### src/rtl/dmem_arbiter.sv
// Round-robin arbiter sharing one single-port data memory between the MEM stage (port 0) and the DMA/debug loader (port 1).
// Optional DMEM_ARB_PERF_EN adds 16-bit grant/conflict counters. Latency: ack two cycles after an uncontended req. A requester stalls until its ack arrives.
module dmem_arbiter #(
    parameter int ADDR_W = 32,
    parameter int DATA_W = 32
) (
    input  logic              clk,
    input  logic              rst,
    input  logic              p0_req,
    input  logic              p0_we,
    input  logic [ADDR_W-1:0] p0_addr,
    input  logic [DATA_W-1:0] p0_wdata,
    output logic              p0_ack,
    output logic [DATA_W-1:0] p0_rdata,
    input  logic              p1_req,
    input  logic              p1_we,
    input  logic [ADDR_W-1:0] p1_addr,
    input  logic [DATA_W-1:0] p1_wdata,
    output logic              p1_ack,
    output logic [DATA_W-1:0] p1_rdata,
    output logic [ADDR_W-1:0] mem_address,
    output logic [DATA_W-1:0] mem_writeData,
    output logic              mem_memWrite,
    output logic              mem_memRead,
    input  logic [DATA_W-1:0] mem_readData
`ifdef DMEM_ARB_PERF_EN
    ,
    output logic [15:0]       perf_grant0,
    output logic [15:0]       perf_grant1,
    output logic [15:0]       perf_conflict
`endif
);

    localparam logic [1:0] ST_IDLE  = 2'd0;
    localparam logic [1:0] ST_BUSY0 = 2'd1;
    localparam logic [1:0] ST_BUSY1 = 2'd2;

    logic [1:0]        state_q, state_d;
    logic              last_q, last_d;
    logic              cmd_we_q, cmd_we_d;
    logic [ADDR_W-1:0] cmd_addr_q, cmd_addr_d;
    logic [DATA_W-1:0] cmd_wdata_q, cmd_wdata_d;
    logic              p0_ack_q, p0_ack_d;
    logic              p1_ack_q, p1_ack_d;
    logic [DATA_W-1:0] p0_rdata_q, p0_rdata_d;
    logic [DATA_W-1:0] p1_rdata_q, p1_rdata_d;

    logic elig0, elig1;
    logic grant0, grant1;
    logic busy0, busy1;

    // A request seen while its own ack is high is the one just completed, not a new one.
    assign elig0 = p0_req & ~p0_ack_q;
    assign elig1 = p1_req & ~p1_ack_q;
    assign busy0 = (state_q == ST_BUSY0);
    assign busy1 = (state_q == ST_BUSY1);

    always_comb begin
        state_d     = state_q;
        last_d      = last_q;
        cmd_we_d    = cmd_we_q;
        cmd_addr_d  = cmd_addr_q;
        cmd_wdata_d = cmd_wdata_q;
        p0_ack_d    = 1'b0;
        p1_ack_d    = 1'b0;
        p0_rdata_d  = p0_rdata_q;
        p1_rdata_d  = p1_rdata_q;
        grant0      = 1'b0;
        grant1      = 1'b0;

        case (state_q)
            ST_IDLE: begin
                if (elig0 && (!elig1 || last_q)) begin
                    grant0 = 1'b1;
                end else if (elig1) begin
                    grant1 = 1'b1;
                end
            end
            ST_BUSY0: begin
                p0_ack_d = 1'b1;
                if (!cmd_we_q) begin
                    p0_rdata_d = mem_readData;
                end
                state_d = ST_IDLE;
                grant1  = elig1;
            end
            ST_BUSY1: begin
                p1_ack_d = 1'b1;
                if (!cmd_we_q) begin
                    p1_rdata_d = mem_readData;
                end
                state_d = ST_IDLE;
                grant0  = elig0;
            end
            default: begin
                state_d = ST_IDLE;
            end
        endcase

        if (grant0) begin
            cmd_we_d    = p0_we;
            cmd_addr_d  = p0_addr;
            cmd_wdata_d = p0_wdata;
            last_d      = 1'b0;
            state_d     = ST_BUSY0;
        end else if (grant1) begin
            cmd_we_d    = p1_we;
            cmd_addr_d  = p1_addr;
            cmd_wdata_d = p1_wdata;
            last_d      = 1'b1;
            state_d     = ST_BUSY1;
        end
    end

`ifdef DMEM_ARB_PERF_EN
    logic [15:0] perf_grant0_q, perf_grant0_d;
    logic [15:0] perf_grant1_q, perf_grant1_d;
    logic [15:0] perf_conflict_q, perf_conflict_d;
    logic        conflict;

    assign conflict = ((state_q == ST_IDLE) & elig0 & elig1) | (busy0 & elig1) | (busy1 & elig0);

    always_comb begin
        perf_grant0_d   = perf_grant0_q + {15'd0, grant0};
        perf_grant1_d   = perf_grant1_q + {15'd0, grant1};
        perf_conflict_d = perf_conflict_q + {15'd0, conflict};
    end

    always_ff @(posedge clk or posedge rst) begin
        if (rst) begin
            perf_grant0_q   <= '0;
            perf_grant1_q   <= '0;
            perf_conflict_q <= '0;
        end else begin
            perf_grant0_q   <= perf_grant0_d;
            perf_grant1_q   <= perf_grant1_d;
            perf_conflict_q <= perf_conflict_d;
        end
    end

    assign perf_grant0   = perf_grant0_q;
    assign perf_grant1   = perf_grant1_q;
    assign perf_conflict = perf_conflict_q;
`endif

    always_ff @(posedge clk or posedge rst) begin
        if (rst) begin
            state_q     <= ST_IDLE;
            last_q      <= 1'b1;
            cmd_we_q    <= 1'b0;
            cmd_addr_q  <= '0;
            cmd_wdata_q <= '0;
            p0_ack_q    <= 1'b0;
            p1_ack_q    <= 1'b0;
            p0_rdata_q  <= '0;
            p1_rdata_q  <= '0;
        end else begin
            state_q     <= state_d;
            last_q      <= last_d;
            cmd_we_q    <= cmd_we_d;
            cmd_addr_q  <= cmd_addr_d;
            cmd_wdata_q <= cmd_wdata_d;
            p0_ack_q    <= p0_ack_d;
            p1_ack_q    <= p1_ack_d;
            p0_rdata_q  <= p0_rdata_d;
            p1_rdata_q  <= p1_rdata_d;
        end
    end

    // Address/data follow the command registers so they hold their last value while idle.
    assign mem_address   = cmd_addr_q;
    assign mem_writeData = cmd_wdata_q;
    assign mem_memWrite  = (busy0 | busy1) & cmd_we_q;
    assign mem_memRead   = (busy0 | busy1) & ~cmd_we_q;

    assign p0_ack   = p0_ack_q;
    assign p1_ack   = p1_ack_q;
    assign p0_rdata = p0_rdata_q;
    assign p1_rdata = p1_rdata_q;

endmodule
### config.mk
export PLATFORM = ihp-sg13g2
export DESIGN_NAME = dmem_arbiter
export DESIGN_NICKNAME = d
export VERILOG_FILES = /design/src/rtl/dmem_arbiter.sv
export SDC_FILE = /design/constraint.sdc
export NUM_CORES = 1
export LEC_CHECK = 0
export BUFFER_PORTS_ARGS = -buffer_cell sg13g2_buf_2
export CAP_MARGIN = 20
export CORE_UTILIZATION = 40
export DETAILED_ROUTE_END_ITERATION = 16
export GPL_TIMING_DRIVEN = 0
export MAX_ROUTING_LAYER = Metal4
export PLACE_DENSITY = 0.7
export REMOVE_ABC_BUFFERS = 1
export SLEW_MARGIN = 0
export SYNTH_ARGS = -nofsm -noshare
export SYNTH_HDL_FRONTEND = slang
export SYNTH_SLANG_ARGS = --single-unit
### constraint.sdc
create_clock -name clk -period 3.65 [get_ports clk]
set_clock_uncertainty 0.1 [all_clocks]
set_input_delay 0.73 -clock clk [delete_from_list [all_inputs] [get_ports clk]]
set_output_delay 0.73 -clock clk [all_outputs]
set_load 0.005 [all_outputs]
# Word level (Yosys, flattened, before mapping)
# Cells that the tools add are included.
[totals] ff_bits=134 out_inout_bits=132
[classes] eq_ne=3 mux=18 n_bitwise=8 n_reduce_logical=7
[op_table] cell="2-to-1 mux 32 bit" count=4
[op_table] cell="2-to-1 mux 1 bit" count=9
[op_table] cell="2-to-1 mux 2 bit" count=3
[op_table] cell="bitwise AND 1 bit" count=4
[op_table] cell="one-hot mux 1 bit (2 select lines)" count=2
[op_table] cell="AND reduction 2 bit" count=2
[op_table] cell="!= test 3 bit, second input constant" count=1
[op_table] cell="NOT 1 bit" count=3
[op_table] cell="equality test 2 x 1 -> 1 bit, second input constant" count=1
[op_table] cell="equality test 2 bit, second input constant" count=1
[op_table] cell="logical NOT 2 bit" count=1
[op_table] cell="nonzero test 2 bit" count=1
[op_table] cell="logical AND 1 bit" count=1
[op_table] cell="logical NOT 1 bit" count=1
[op_table] cell="logical OR 1 bit" count=1
[op_table] cell="bitwise OR 1 bit" count=1

# Logic depth before layout (Yosys ltp)
# Gate-level depths: netlist (run 1).
[depth] depth_word=9 ltp_mapped=7 ltp_nobuf=4

# Least setup slack after synthesis (run 1)
# OpenSTA, ideal clock, no wires.
[synth_path] kind="input-to-reg" from="input p0_req" to="register cmd_addr_q[0], in the netlist mem_address[0]" arrival_time_ns=1.343 required_ns=3.412 slack_ns=2.070 cell_stages=7 n_path_buf=3 path_cell_list="nor2b_2 nand2b_1 and2_1 buf_4 buf_16 buf_16 a221oi_1"
[synth_via] elab_chain_len=5 elab_cells_between_ends=8 cone_classes="mux (5); bitwise (1); reduce/logical (2)"
[synth_rtl] item="start, declared" line="9" text="input logic p0_req,"
[synth_rtl] item="bitwise AND 1 bit *" line="53" text="assign elig0 = p0_req & ~p0_ack_q;"
[synth_rtl] item="logical AND 1 bit" line="73" text="if (elig0 && (!elig1 || last_q)) begin"
[synth_rtl] item="2-to-1 mux 1 bit" line="73"
[synth_rtl] item="one-hot mux 1 bit (2 select lines)" line="71" text="case (state_q)"
[synth_rtl] item="2-to-1 mux 32 bit / nonzero test 2 bit (equally long branches)"
[synth_rtl] item="end signal, assigned" line="161" text="cmd_addr_q <= cmd_addr_d;"
[synth_rtl] item="end, declared" line="41" text="logic [ADDR_W-1:0] cmd_addr_q, cmd_addr_d;"
# Mark *: on every way between the ends. The rest lies on a longest branch, timed or not.
# A chain may end at the register's enable or synchronous reset.

# Worst setup path after layout (run 1)
[layout_path] from="input p1_req" to="register cmd_wdata_q[26], in the netlist mem_writeData[26]"
[layout_via] elab_chain_len=7 elab_cells_between_ends=11 cone_classes="mux (6); bitwise (1); reduce/logical (4)"
[layout_rtl] item="start, declared" line="15" text="input logic p1_req,"
[layout_rtl] item="bitwise AND 1 bit *" line="54" text="assign elig1 = p1_req & ~p1_ack_q;"
[layout_rtl] item="logical NOT 1 bit" line="73"
[layout_rtl] item="logical OR 1 bit" line="73"
[layout_rtl] item="logical AND 1 bit" line="73"
[layout_rtl] item="2-to-1 mux 1 bit" line="73"
[layout_rtl] item="one-hot mux 1 bit (2 select lines)" line="71"
[layout_rtl] item="2-to-1 mux 32 bit / nonzero test 2 bit (equally long branches)"
[layout_rtl] item="end signal, assigned" line="162" text="cmd_wdata_q <= cmd_wdata_d;"
[layout_rtl] item="end, declared" line="42" text="logic [DATA_W-1:0] cmd_wdata_q, cmd_wdata_d;"
# Marks and branches as above.

==> metrics.yaml, run 1 <==
synthesis:
  synthCells: 514
  ys_ff_latch: 134
  synth_area_um2: 10700
  yosysTopAreaCellShare: 0.611
  synth_cell_type_count: 20
  syn-mean-instance-area_um2: 20.9
  yosys_warnings: 1
  synth_top_area_cell: "dfrbpq_1"
  synth-seq-area-share: 0.611
  synth_area_leaders: "dfrbpq_1 (61%), mux2_1 (11%), a221oi_1 (8.8%)"
job:
  max_cap_viol_count: 0
hold_path:
  hp-class: "register to register"
floorplanning:
  io_pins: 298
  die_h_um: 199
  fp.dieArea_um2: 39500
  coreArea_um2: 25900
  die_x_um: 199
  start_util: 0.414
  std_cell_rows: 42
  taps: 0
clock_tree:
  cts_max_level: 5
  cts_resized: 0
  root_buffer: "buf_8"
  worstSkewPairLatency_ns: 0.37
  cts_setup_buffers: 0
  cts_tree: "done"
  cts-buffers-inserted: 49
  cts_hold_buffers: 0
  ctsLongestPathBuffers: 3
  clock_sinks: 134
  clk_pin_slew_ns: 0.03
sta:
  relSlewSlack: 0.889
  fmax_mhz: 530
  fin_setup_tns_ns: 0
  final_max_slew_viol_count: 0
  drv_fanout: 1
  worst_slew_pin_slew_ns: 0.278
  finalWorstSetupSlack_ns: 1.76
  min_period_over_period: 0.517
  setup_viol: 0
  rsz0062_at_grt: "false"
  hold_viol_final: 0
  fin_crit_ns: 1.89
layout:
  drive_above_1_share: 0.392
  fin_util: 0.576
  num_antenna_cells: 0
  final_cells: 904
  postLayoutCellArea_um2: 14900
  nNetsFinal: 1066
  area_growth_pct: 39.0
  final_cell_mix: "buf_2 (297), inv_1 (139), dfrbpq_1 (134), buf_1 (74)"
  final_common_cell: "buf_2"
place:
  port_buffers: 297
  place_inst: 849
  gp_congestion: 0.800
  dpl_cell_area_um2: 13400
  dpl.hpwl_um: 23500
  place_ws_ns: 1.37
detailed_routing:
  vias_per_cell: 5.60
  route.detailed.drc: 0
  drt_pass1_iterations: 4
  avgRoutedWirePerCell_um: 32.6
  ant_nets: 0
  dr_total_vias: 5061
  routed_wl_um: 29400
  drt_iter0_markers: 224
power_and_ir_drop:
  power_density_nw_per_um2: 439
  seqPwrFrac: 0.484
  clkPwrFrac: 0.281
  sw_frac_of_total: 0.228
  power.leakage_uw: 0.802
  power.switching_uw: 1500
  power_frac_comb: 0.235
  vdd_ir_drop_max_v: 0.00498
  p_int_uw: 5060
setup_path:
  reg2reg_slack_ns: 1.92
  critPathArrivalTime_ns: 2.02
  cp_slowest_cell: "buf_1"
  cp-end-kind: "register"
  cp_max_fo: 8
  path_cells: "buf_2 > nand2_2 > buf_1 > buf_1 > and2_1 > buf_1 > buf_1 > buf_1 > a221oi_1"
  crit_family: "buffers and inverters"
  crit_path_max_incr_delay_ns: 0.20
  critPathRequiredTime_ns: 3.78
  start_kind: "input pin"
  cp_common_cell: "buf_1"
  worstSetupPathType: "input pin to register"
  timing.critical_path.buf_inv: 6
global_route:
  grt-ovfl-total: 0
  first_global_vias: 5711
  antenna_found_initial: 0
  grt_util_all_layers: 0.136
  grt_max_degree: 17
  grt_pass1_wl_um: 43200
status:
  status: "finished with violations"
  violations: "max-fanout violations"
layer usage:
layer / up-vias / global-route usage / routed length, µm
Metal2: 2380 / 0.212 / 13800
Metal4: 0 / 0 / 205
Metal3: 48 / 0.184 / 15400
Metal1: 2633 / - / -
Metal5: - / - / 0
area by class of cell:
cell class / instances / area, µm²
fillers: 1379 / 11000
inverters: 133 / 724
multi-input cells: 211 / 2870
clock inverters: 6 / 32.7
flip-flops and latches: 134 / 6560
repair buffers: 371 / 3230
clock buffers: 49 / 1500
cell usage after synthesis:
master / count
nor3_1: 65
and2_1: 2
nand2b_1: 1
mux2_1: 64
inv_1: 133
nor2b_2: 2
nand2b_2: 2
buf_16: 6
nor2_2: 3
buf_2: 15
buf_1: 8
a21oi_1: 2
a221oi_1: 65
nand3_1: 1
dfrbpq_1: 134
buf_4: 6
buf_8: 1
nor2_1: 2
a21o_1: 1
nand2_2: 1
kinds of logic after synthesis:
logic type | synth area share
compound gates | 0.0907
buf+inv | 0.121
flops | 0.611
mux | 0.108
simple gates | 0.0688
worst paths after layout:
path,startpoint,end,depth (start not counted)
setup / recovery,p1_req,mem_writeData[26],9
hold / removal,mem_writeData[6],mem_writeData[6],2
setup reg to reg,state_q[1],mem_writeData[26],9
hold reg to reg,mem_writeData[6],mem_writeData[6],2
max in group asynchronous,rst,p0_rdata[6],6
min in group asynchronous,rst,p1_rdata[16],4
power groups by stage:
| stage | clock (µW) | sequential, µW | combinational (µW) |
|---|---|---|---|
| finish | 1840 | 3170 | 1540 |
| global route | 1940 | 3220 | 1690 |
| CTS | 1860 | 3170 | 1560 |
| detailed placement | 0 | 3170 | 1560 |
| global placement | 0 | 3180 | 1490 |
| floorplan | 0 | 3180 | 635 |
sequential cells by signal (all words and copies together), names as in the netlist:
signal,cells
cmd_we_q,1
last_q,1
mem_address,32
mem_writeData,32
p0_ack,1
p0_rdata,32
p1_ack,1
p1_rdata,32
state_q,2
worst register-to-register path: stages (launching register included):
cell      delay, ns
dfrbpq_1       0.20
nor2_2         0.06
nand2_2        0.06
buf_1          0.14
buf_1          0.20
and2_1         0.18
buf_1          0.15
buf_1          0.17
buf_1          0.20
a221oi_1       0.13
metrics by stage:
step / hold WS, ns / total power [µW]
after floorplan: 0.187 / 3810
after global placement: 0.188 / 4670
after detailed placement: 0.193 / 4730
after CTS: 0.167 / 6590
after global routing: 0.189 / 6850
final: 0.198 / 6550
(Power assumes the default switching activity.)
==> inputs of run 2 (changes only) <==
==> constraint.sdc (replaced) <==
create_clock -name clk -period 1.9 [get_ports clk]
set_clock_uncertainty 0.1 [all_clocks]
set_input_delay 0.38 -clock clk [delete_from_list [all_inputs] [get_ports clk]]
set_output_delay 0.38 -clock clk [all_outputs]
set_load 0.005 [all_outputs]
==> run 2 against run 1 <==
  * Cell area about the same
  * The flow still finishes with violations (max-fanout violations)
  * First-iteration DRC count decreased by 4.0%
  * Clock-buffer cell count unchanged
  * Via count increased by 0.30%
==> metrics.yaml, run 2 (synthesis gave the netlist of run 1 again) <==
setup_path:
  crit_path_max_incr_delay_ns: 0.20  # about the same
  cp_max_fo: 8  # unchanged
  ff2ff_path_depth: 9  # unchanged
  critPathRequiredTime_ns: 2.02  # -1.76 ns
  timing.rr.end: "mem_writeData[26]"
  reg2reg_slack_ns: 0.23  # -1.69 ns
  cp.depth: 9  # unchanged
  cp_common_cell: "buf_1"
  path_cells: "nor2_2 > nand2_2 > buf_1 > buf_1 > and2_1 > buf_1 > buf_1 > buf_2 > a221oi_1"
  cp_slowest_cell: "dfrbpq_1"
  crit_family: "buffers and inverters"
  worstSetupPathType: "register to register"
  cp-end-kind: "register"
  critPathArrivalTime_ns: 1.79  # -0.23 ns
  timing.critical_path.buf_inv: 5  # -1
  r2r-start: "state_q[1]"
  start_kind: "register"
floorplanning:
  io_pins: 298  # unchanged
  fp.dieArea_um2: 39500  # unchanged
  die_x_um: 199  # unchanged
  std_cell_rows: 42  # unchanged
  coreArea_um2: 25900  # unchanged
  die_h_um: 199  # unchanged
  taps: 0  # unchanged
  start_util: 0.414  # unchanged
hold_path:
  hold_end: "mem_writeData[19]"
  whs_path_depth: 3  # +1
  hp-start: "p0_wdata[19]"
  hp-class: "input pin to register"
clock_tree:
  cts_setup_buffers: 0  # unchanged
  worstSkewPairLatency_ns: 0.37  # about the same
  clock_sinks: 134  # unchanged
  cts-buffers-inserted: 49  # unchanged
  cts_max_level: 5  # unchanged
  root_buffer: "buf_8"
  cts_tree: "done"
  ctsLongestPathBuffers: 3  # unchanged
  clk_pin_slew_ns: 0.03  # about the same
status:
  violations: "max-fanout violations"
  status: "finished with violations"
layout:
  drive_above_1_share: 0.394  # +0.00221
  seq_area_um2: 6560  # unchanged
  multi_input_area_um2: 2870  # unchanged
  fillCellCount: 1381  # +0.15%
  final_cell_mix: "buf_2 (299), inv_1 (139), dfrbpq_1 (134), buf_1 (72)"
  final_common_cell: "buf_2"
  num_antenna_cells: 0  # unchanged
  postLayoutCellArea_um2: 14900  # about the same
  nNetsFinal: 1066  # unchanged
  fin_util: 0.576  # about the same
  area_growth_pct: 39.1  # about the same
place:
  dpl.hpwl_um: 23500  # unchanged
  port_buffers: 297  # unchanged
  dpl_cell_area_um2: 13400  # unchanged
  gp_congestion: 0.800  # unchanged
sta:
  rsz0062_at_grt: "false"
  setup_viol: 0  # unchanged
  final_max_slew_viol_count: 0  # unchanged
  hold_viol_final: 0  # unchanged
  min_period_over_period: 0.878
  fmax_mhz: 599
  relSlewSlack: 0.889  # unchanged
  worst_slew_pin_slew_ns: 0.278  # unchanged
  fin_crit_ns: 1.67
  drv_fanout: 1  # unchanged
detailed_routing:
  avgRoutedWirePerCell_um: 32.5  # about the same
  drt_pass1_iterations: 4  # unchanged
  vias_per_cell: 5.62  # +0.30%
  drt_iter0_markers: 215  # -4.0%
  route.detailed.drc: 0  # unchanged
  dr_total_vias: 5076  # +0.30%
  routed_wl_um: 29400  # about the same
  ant_nets: 0  # unchanged
global_route:
  first_global_vias: 5711  # unchanged
  grt-ovfl-total: 0  # unchanged
  grt_max_degree: 17  # unchanged
  grt_util_all_layers: 0.136  # unchanged
  antenna_found_initial: 0  # unchanged
  grt_pass1_wl_um: 43200  # unchanged
power_and_ir_drop:
  power.leakage_uw: 0.802  # about the same
  vdd_ir_drop_max_v: 0.00977  # +96%
  power_density_nw_per_um2: 843  # +92%
job:
  max_cap_viol_count: 0  # unchanged
## run 2: changes by cell type in the layout (fill, tap and decap cells not counted)
| cell | previous run | this run |
|---|---|---|
| buf_1 | 74 | 72 |
| buf_2 | 297 | 299 |
## run 2: worst max-delay path by stage
stage	from	end	slack, ns
after floorplan	rst	cmd_we_q	-1.08
after CTS	p1_ack	mem_writeData[26]	0.13
after global routing	p1_ack	mem_writeData[2]	0.03
after global placement	rst	mem_address[0]	-2.04
after detailed placement	p1_req	mem_address[19]	-0.03
final	state_q[1]	mem_writeData[26]	0.23
## run 2: report_power, final
part           internal, µW  total, µW  switching (µW)
Sequential             5650       6090             442
Combinational          1570       2960            1390
Clock                  2500       3540            1040
Total                  9720      12600            2870
## run 2: per-stage QoR
step / cells / power [µW] / TNS, ns / worst slack (ns) / hold WS [ns]
final: 904 / 12600 / 0 / 0.231 / 0.0874
after global routing: 904 / 13200 / 0 / 0.0331 / 0.0424
after CTS: 904 / 12700 / 0 / 0.134 / 0.0430
after global placement: 775 / 8970 / -324.74 / -2.04 / 0.188
after detailed placement: 849 / 9090 / -0.359 / -0.0334 / 0.193
after floorplan: 478 / 7320 / -147.28 / -1.08 / 0.187
## run 2: tightest hold or removal path, stage by stage
cell and delay (ns):
buf_2 0.06, inv_1 0.03, a221oi_1 0.06
## run 2: timing repair
action                     CTS  global route
hold buffers                 0             0
setup endpoints to repair    0            13
resized for setup            0             2
## run 2: per-layer routing
metal	track usage	wire length (µm)	vias up
Metal3	0.184	15400	64
Metal5	-	0	-
Metal4	0	287	0
Metal2	0.212	13700	2378
Metal1	-	-	2634
## run 2: cell type report
class                      instances  area share
clock buffer                      49       0.101
clock inverter                     6     0.00219
inverter                         133      0.0485
multi-input combinational        211       0.192
sequential                       134       0.440
timing repair buffer             371       0.217
==> inputs of run 3 (changes only) <==
--- a/config.mk
+++ b/config.mk
@@ -5,13 +5,13 @@
 export SDC_FILE = /design/constraint.sdc
 export NUM_CORES = 1
 export LEC_CHECK = 0
-export BUFFER_PORTS_ARGS = -buffer_cell sg13g2_buf_2
 export CAP_MARGIN = 20
 export CORE_UTILIZATION = 40
 export DETAILED_ROUTE_END_ITERATION = 16
+export DONT_BUFFER_PORTS = 1
+export GPL_ROUTABILITY_DRIVEN = 0
 export GPL_TIMING_DRIVEN = 0
 export MAX_ROUTING_LAYER = Metal4
-export PLACE_DENSITY = 0.7
 export REMOVE_ABC_BUFFERS = 1
 export SLEW_MARGIN = 0
 export SYNTH_ARGS = -nofsm -noshare
==> run 3 against run 2 <==
  * The run still ends with max-fanout violations unresolved
  * Flip-flop and latch count did not move
  * Die area did not move
  * Utilization fell by 9.7 points
  * Hold slack got worse by 0.056 ns
  * Combinational power fell by 42%
  * Wire length fell by 10%
  * Non-clock buffer count fell by 282
  * First-iteration DRC count rose by 47%
  * Sequential share of layout area rose by 8.9 points
  * Largest cell class unchanged
==> metrics.yaml, run 3 (synthesis gave the netlist of run 1 again) <==
setup_path:
  timing.rr.end: "mem_address[8]"
  worstSetupPathType: "register to register"
  r2r-start: "p1_ack"
  cp_max_fo: 8  # unchanged
  ff2ff_path_depth: 9  # unchanged
  critPathArrivalTime_ns: 1.72  # -0.07 ns
  reg2reg_slack_ns: 0.28  # +0.05 ns
  cp-end-kind: "register"
  start_kind: "register"
  critPathRequiredTime_ns: 2.00  # -0.02 ns
power_and_ir_drop:
  power_density_nw_per_um2: 939  # +11%
  vdd_ir_drop_max_v: 0.00686  # -30%
  power.leakage_uw: 0.937  # +17%
layout:
  postLayoutCellArea_um2: 12400  # -17%
  multi_input_area_um2: 2880  # about the same
  final_cell_mix: "inv_1 (139), dfrbpq_1 (134), buf_1 (77), nor3_1 (65), a221oi_1 (65)"
  final_common_cell: "inv_1"
  drive_above_1_share: 0.101  # -0.293
  seq_area_um2: 6560  # unchanged
  num_antenna_cells: 0  # unchanged
  nNetsFinal: 784  # -26%
  area_growth_pct: 15.6
  fillCellCount: 1419  # +2.8%
hold_path:
  whs_path_depth: 2  # -1
  hp-class: "input pin to register"
  hold_end: "mem_address[14]"
  hp-start: "p0_addr[14]"
sta:
  relSlewSlack: 0.892  # +0.00274
  setup_viol: 0  # unchanged
  drv_fanout: 1  # unchanged
  worst_hold_slack_ns: 0.0310  # -0.0564 ns
  rsz0062_at_grt: "false"
  worst_slew_pin_slew_ns: 0.271  # -0.00688 ns
  hold_viol_final: 0  # unchanged
  finalWorstSetupSlack_ns: 0.283  # +0.0514 ns
  fin_crit_ns: 1.62  # -0.0514 ns
  min_period_over_period: 0.851  # -0.0271
  final_max_slew_viol_count: 0  # unchanged
  fmax_mhz: 618  # +3.2%
place:
  dpl.hpwl_um: 21700  # -7.7%
  dpl_cell_area_um2: 10800  # -20%
  port_buffers: 0  # -100%
  place_ws_ns: -0.391  # -0.358 ns
clock_tree:
  cts_tree: "done"
  clk_pin_slew_ns: 0.03  # about the same
  ctsLongestPathBuffers: 3  # unchanged
  clock_sinks: 134  # unchanged
  cts-buffers-inserted: 49  # unchanged
  worstSkewPairLatency_ns: 0.36  # about the same
  root_buffer: "buf_8"
  cts_max_level: 5  # unchanged
floorplanning:
  std_cell_rows: 42  # unchanged
  coreArea_um2: 25900  # unchanged
  die_h_um: 199  # unchanged
  taps: 0  # unchanged
  fp.dieArea_um2: 39500  # unchanged
  start_util: 0.414  # unchanged
  io_pins: 298  # unchanged
  die_x_um: 199  # unchanged
detailed_routing:
  routed_wl_um: 26400  # -10%
  dr_total_vias: 4359  # -14%
  drt_iter0_markers: 316  # +47%
  drt_pass1_iterations: 4  # unchanged
  route.detailed.drc: 0  # unchanged
  avgRoutedWirePerCell_um: 42.4  # +30%
  vias_per_cell: 7.01  # +25%
  ant_nets: 0  # unchanged
global_route:
  grt_max_degree: 17  # unchanged
  grt_pass1_wl_um: 37500  # -13%
  antenna_found_initial: 0  # unchanged
  grt-ovfl-total: 0  # unchanged
  first_global_vias: 4558  # -20%
  grt_util_all_layers: 0.119  # -0.0170
job:
  max_cap_viol_count: 0  # unchanged
status:
  violations: "max-fanout violations"
  status: "finished with violations"
==> run 3: cell count changes in the layout (fill, tap and decap cells not counted) <==
cell           change
buf_1              +5
and2_1             -1
and2_2             +1
dlygate4sd3_1      +7
buf_2            -294
==> run 3: area by class of cell <==
class | count | area share
inverter | 133 | 0.0583
sequential | 134 | 0.529
timing repair buffer | 89 | 0.0579
clock buffer | 49 | 0.121
multi-input combinational | 211 | 0.232
clock inverter | 6 | 0.00263
==> run 3: per-layer routing <==
layer   global-route usage  up-vias  wire, µm
Metal1                   -     2078         -
Metal3               0.151      130     13100
Metal5                   -        -         0
Metal4             0.00145        0       716
Metal2               0.196     2151     12500
==> run 3: report_power, final <==
part / switching, µW / internal, µW
Sequential: 789 / 5660
Combinational: 847 / 861
Clock: 1010 / 2500
Total: 2650 / 9020
==> run 3: repair_timing <==
| action | 4_1_cts | 5_1_grt |
|---|---|---|
| setup buffers | 0 | 2 |
| hold buffers | 0 | 7 |
| endpoints found under the setup margin | 50 | 13 |
| pin swaps | 0 | 2 |
| hold endpoints to repair | 0 | 9 |
| gates resized for setup | 5 | 1 |
==> run 3: worst max path at each step <==
stage / start / end / slack, ns / cells after the start
after global routing: p1_ack / mem_address[8] / 0.13 / 9
after detailed placement: p1_req / mem_address[30] / -0.39 / 10
after CTS: p1_ack / mem_address[8] / 0.01 / 10
final: p1_ack / mem_address[8] / 0.28 / 9
after global placement: rst / p0_rdata[7] / -1.73 / 1
after floorplan: rst / cmd_we_q / -1.08 / 1
==> run 3: stage by stage <==
stage	instances	TNS (ns)	util	power, µW
CTS	614	0	0.475	11700
global placement	478	-258.10	0.392	7970
global route	622	0	0.479	12200
finish	622	0	0.479	11700
detailed placement	560	-9.65	0.415	8190
floorplan	478	-147.28	-	7320
==> run 3: critical path, cell delays in order (launching register included) <==
cell and delay, ns:
dfrbpq_1 0.21, nor2_2 0.08, nand2_2 0.07, buf_2 0.12
buf_2 0.13, and2_2 0.15, buf_2 0.14, buf_2 0.13
buf_1 0.12, a221oi_1 0.19
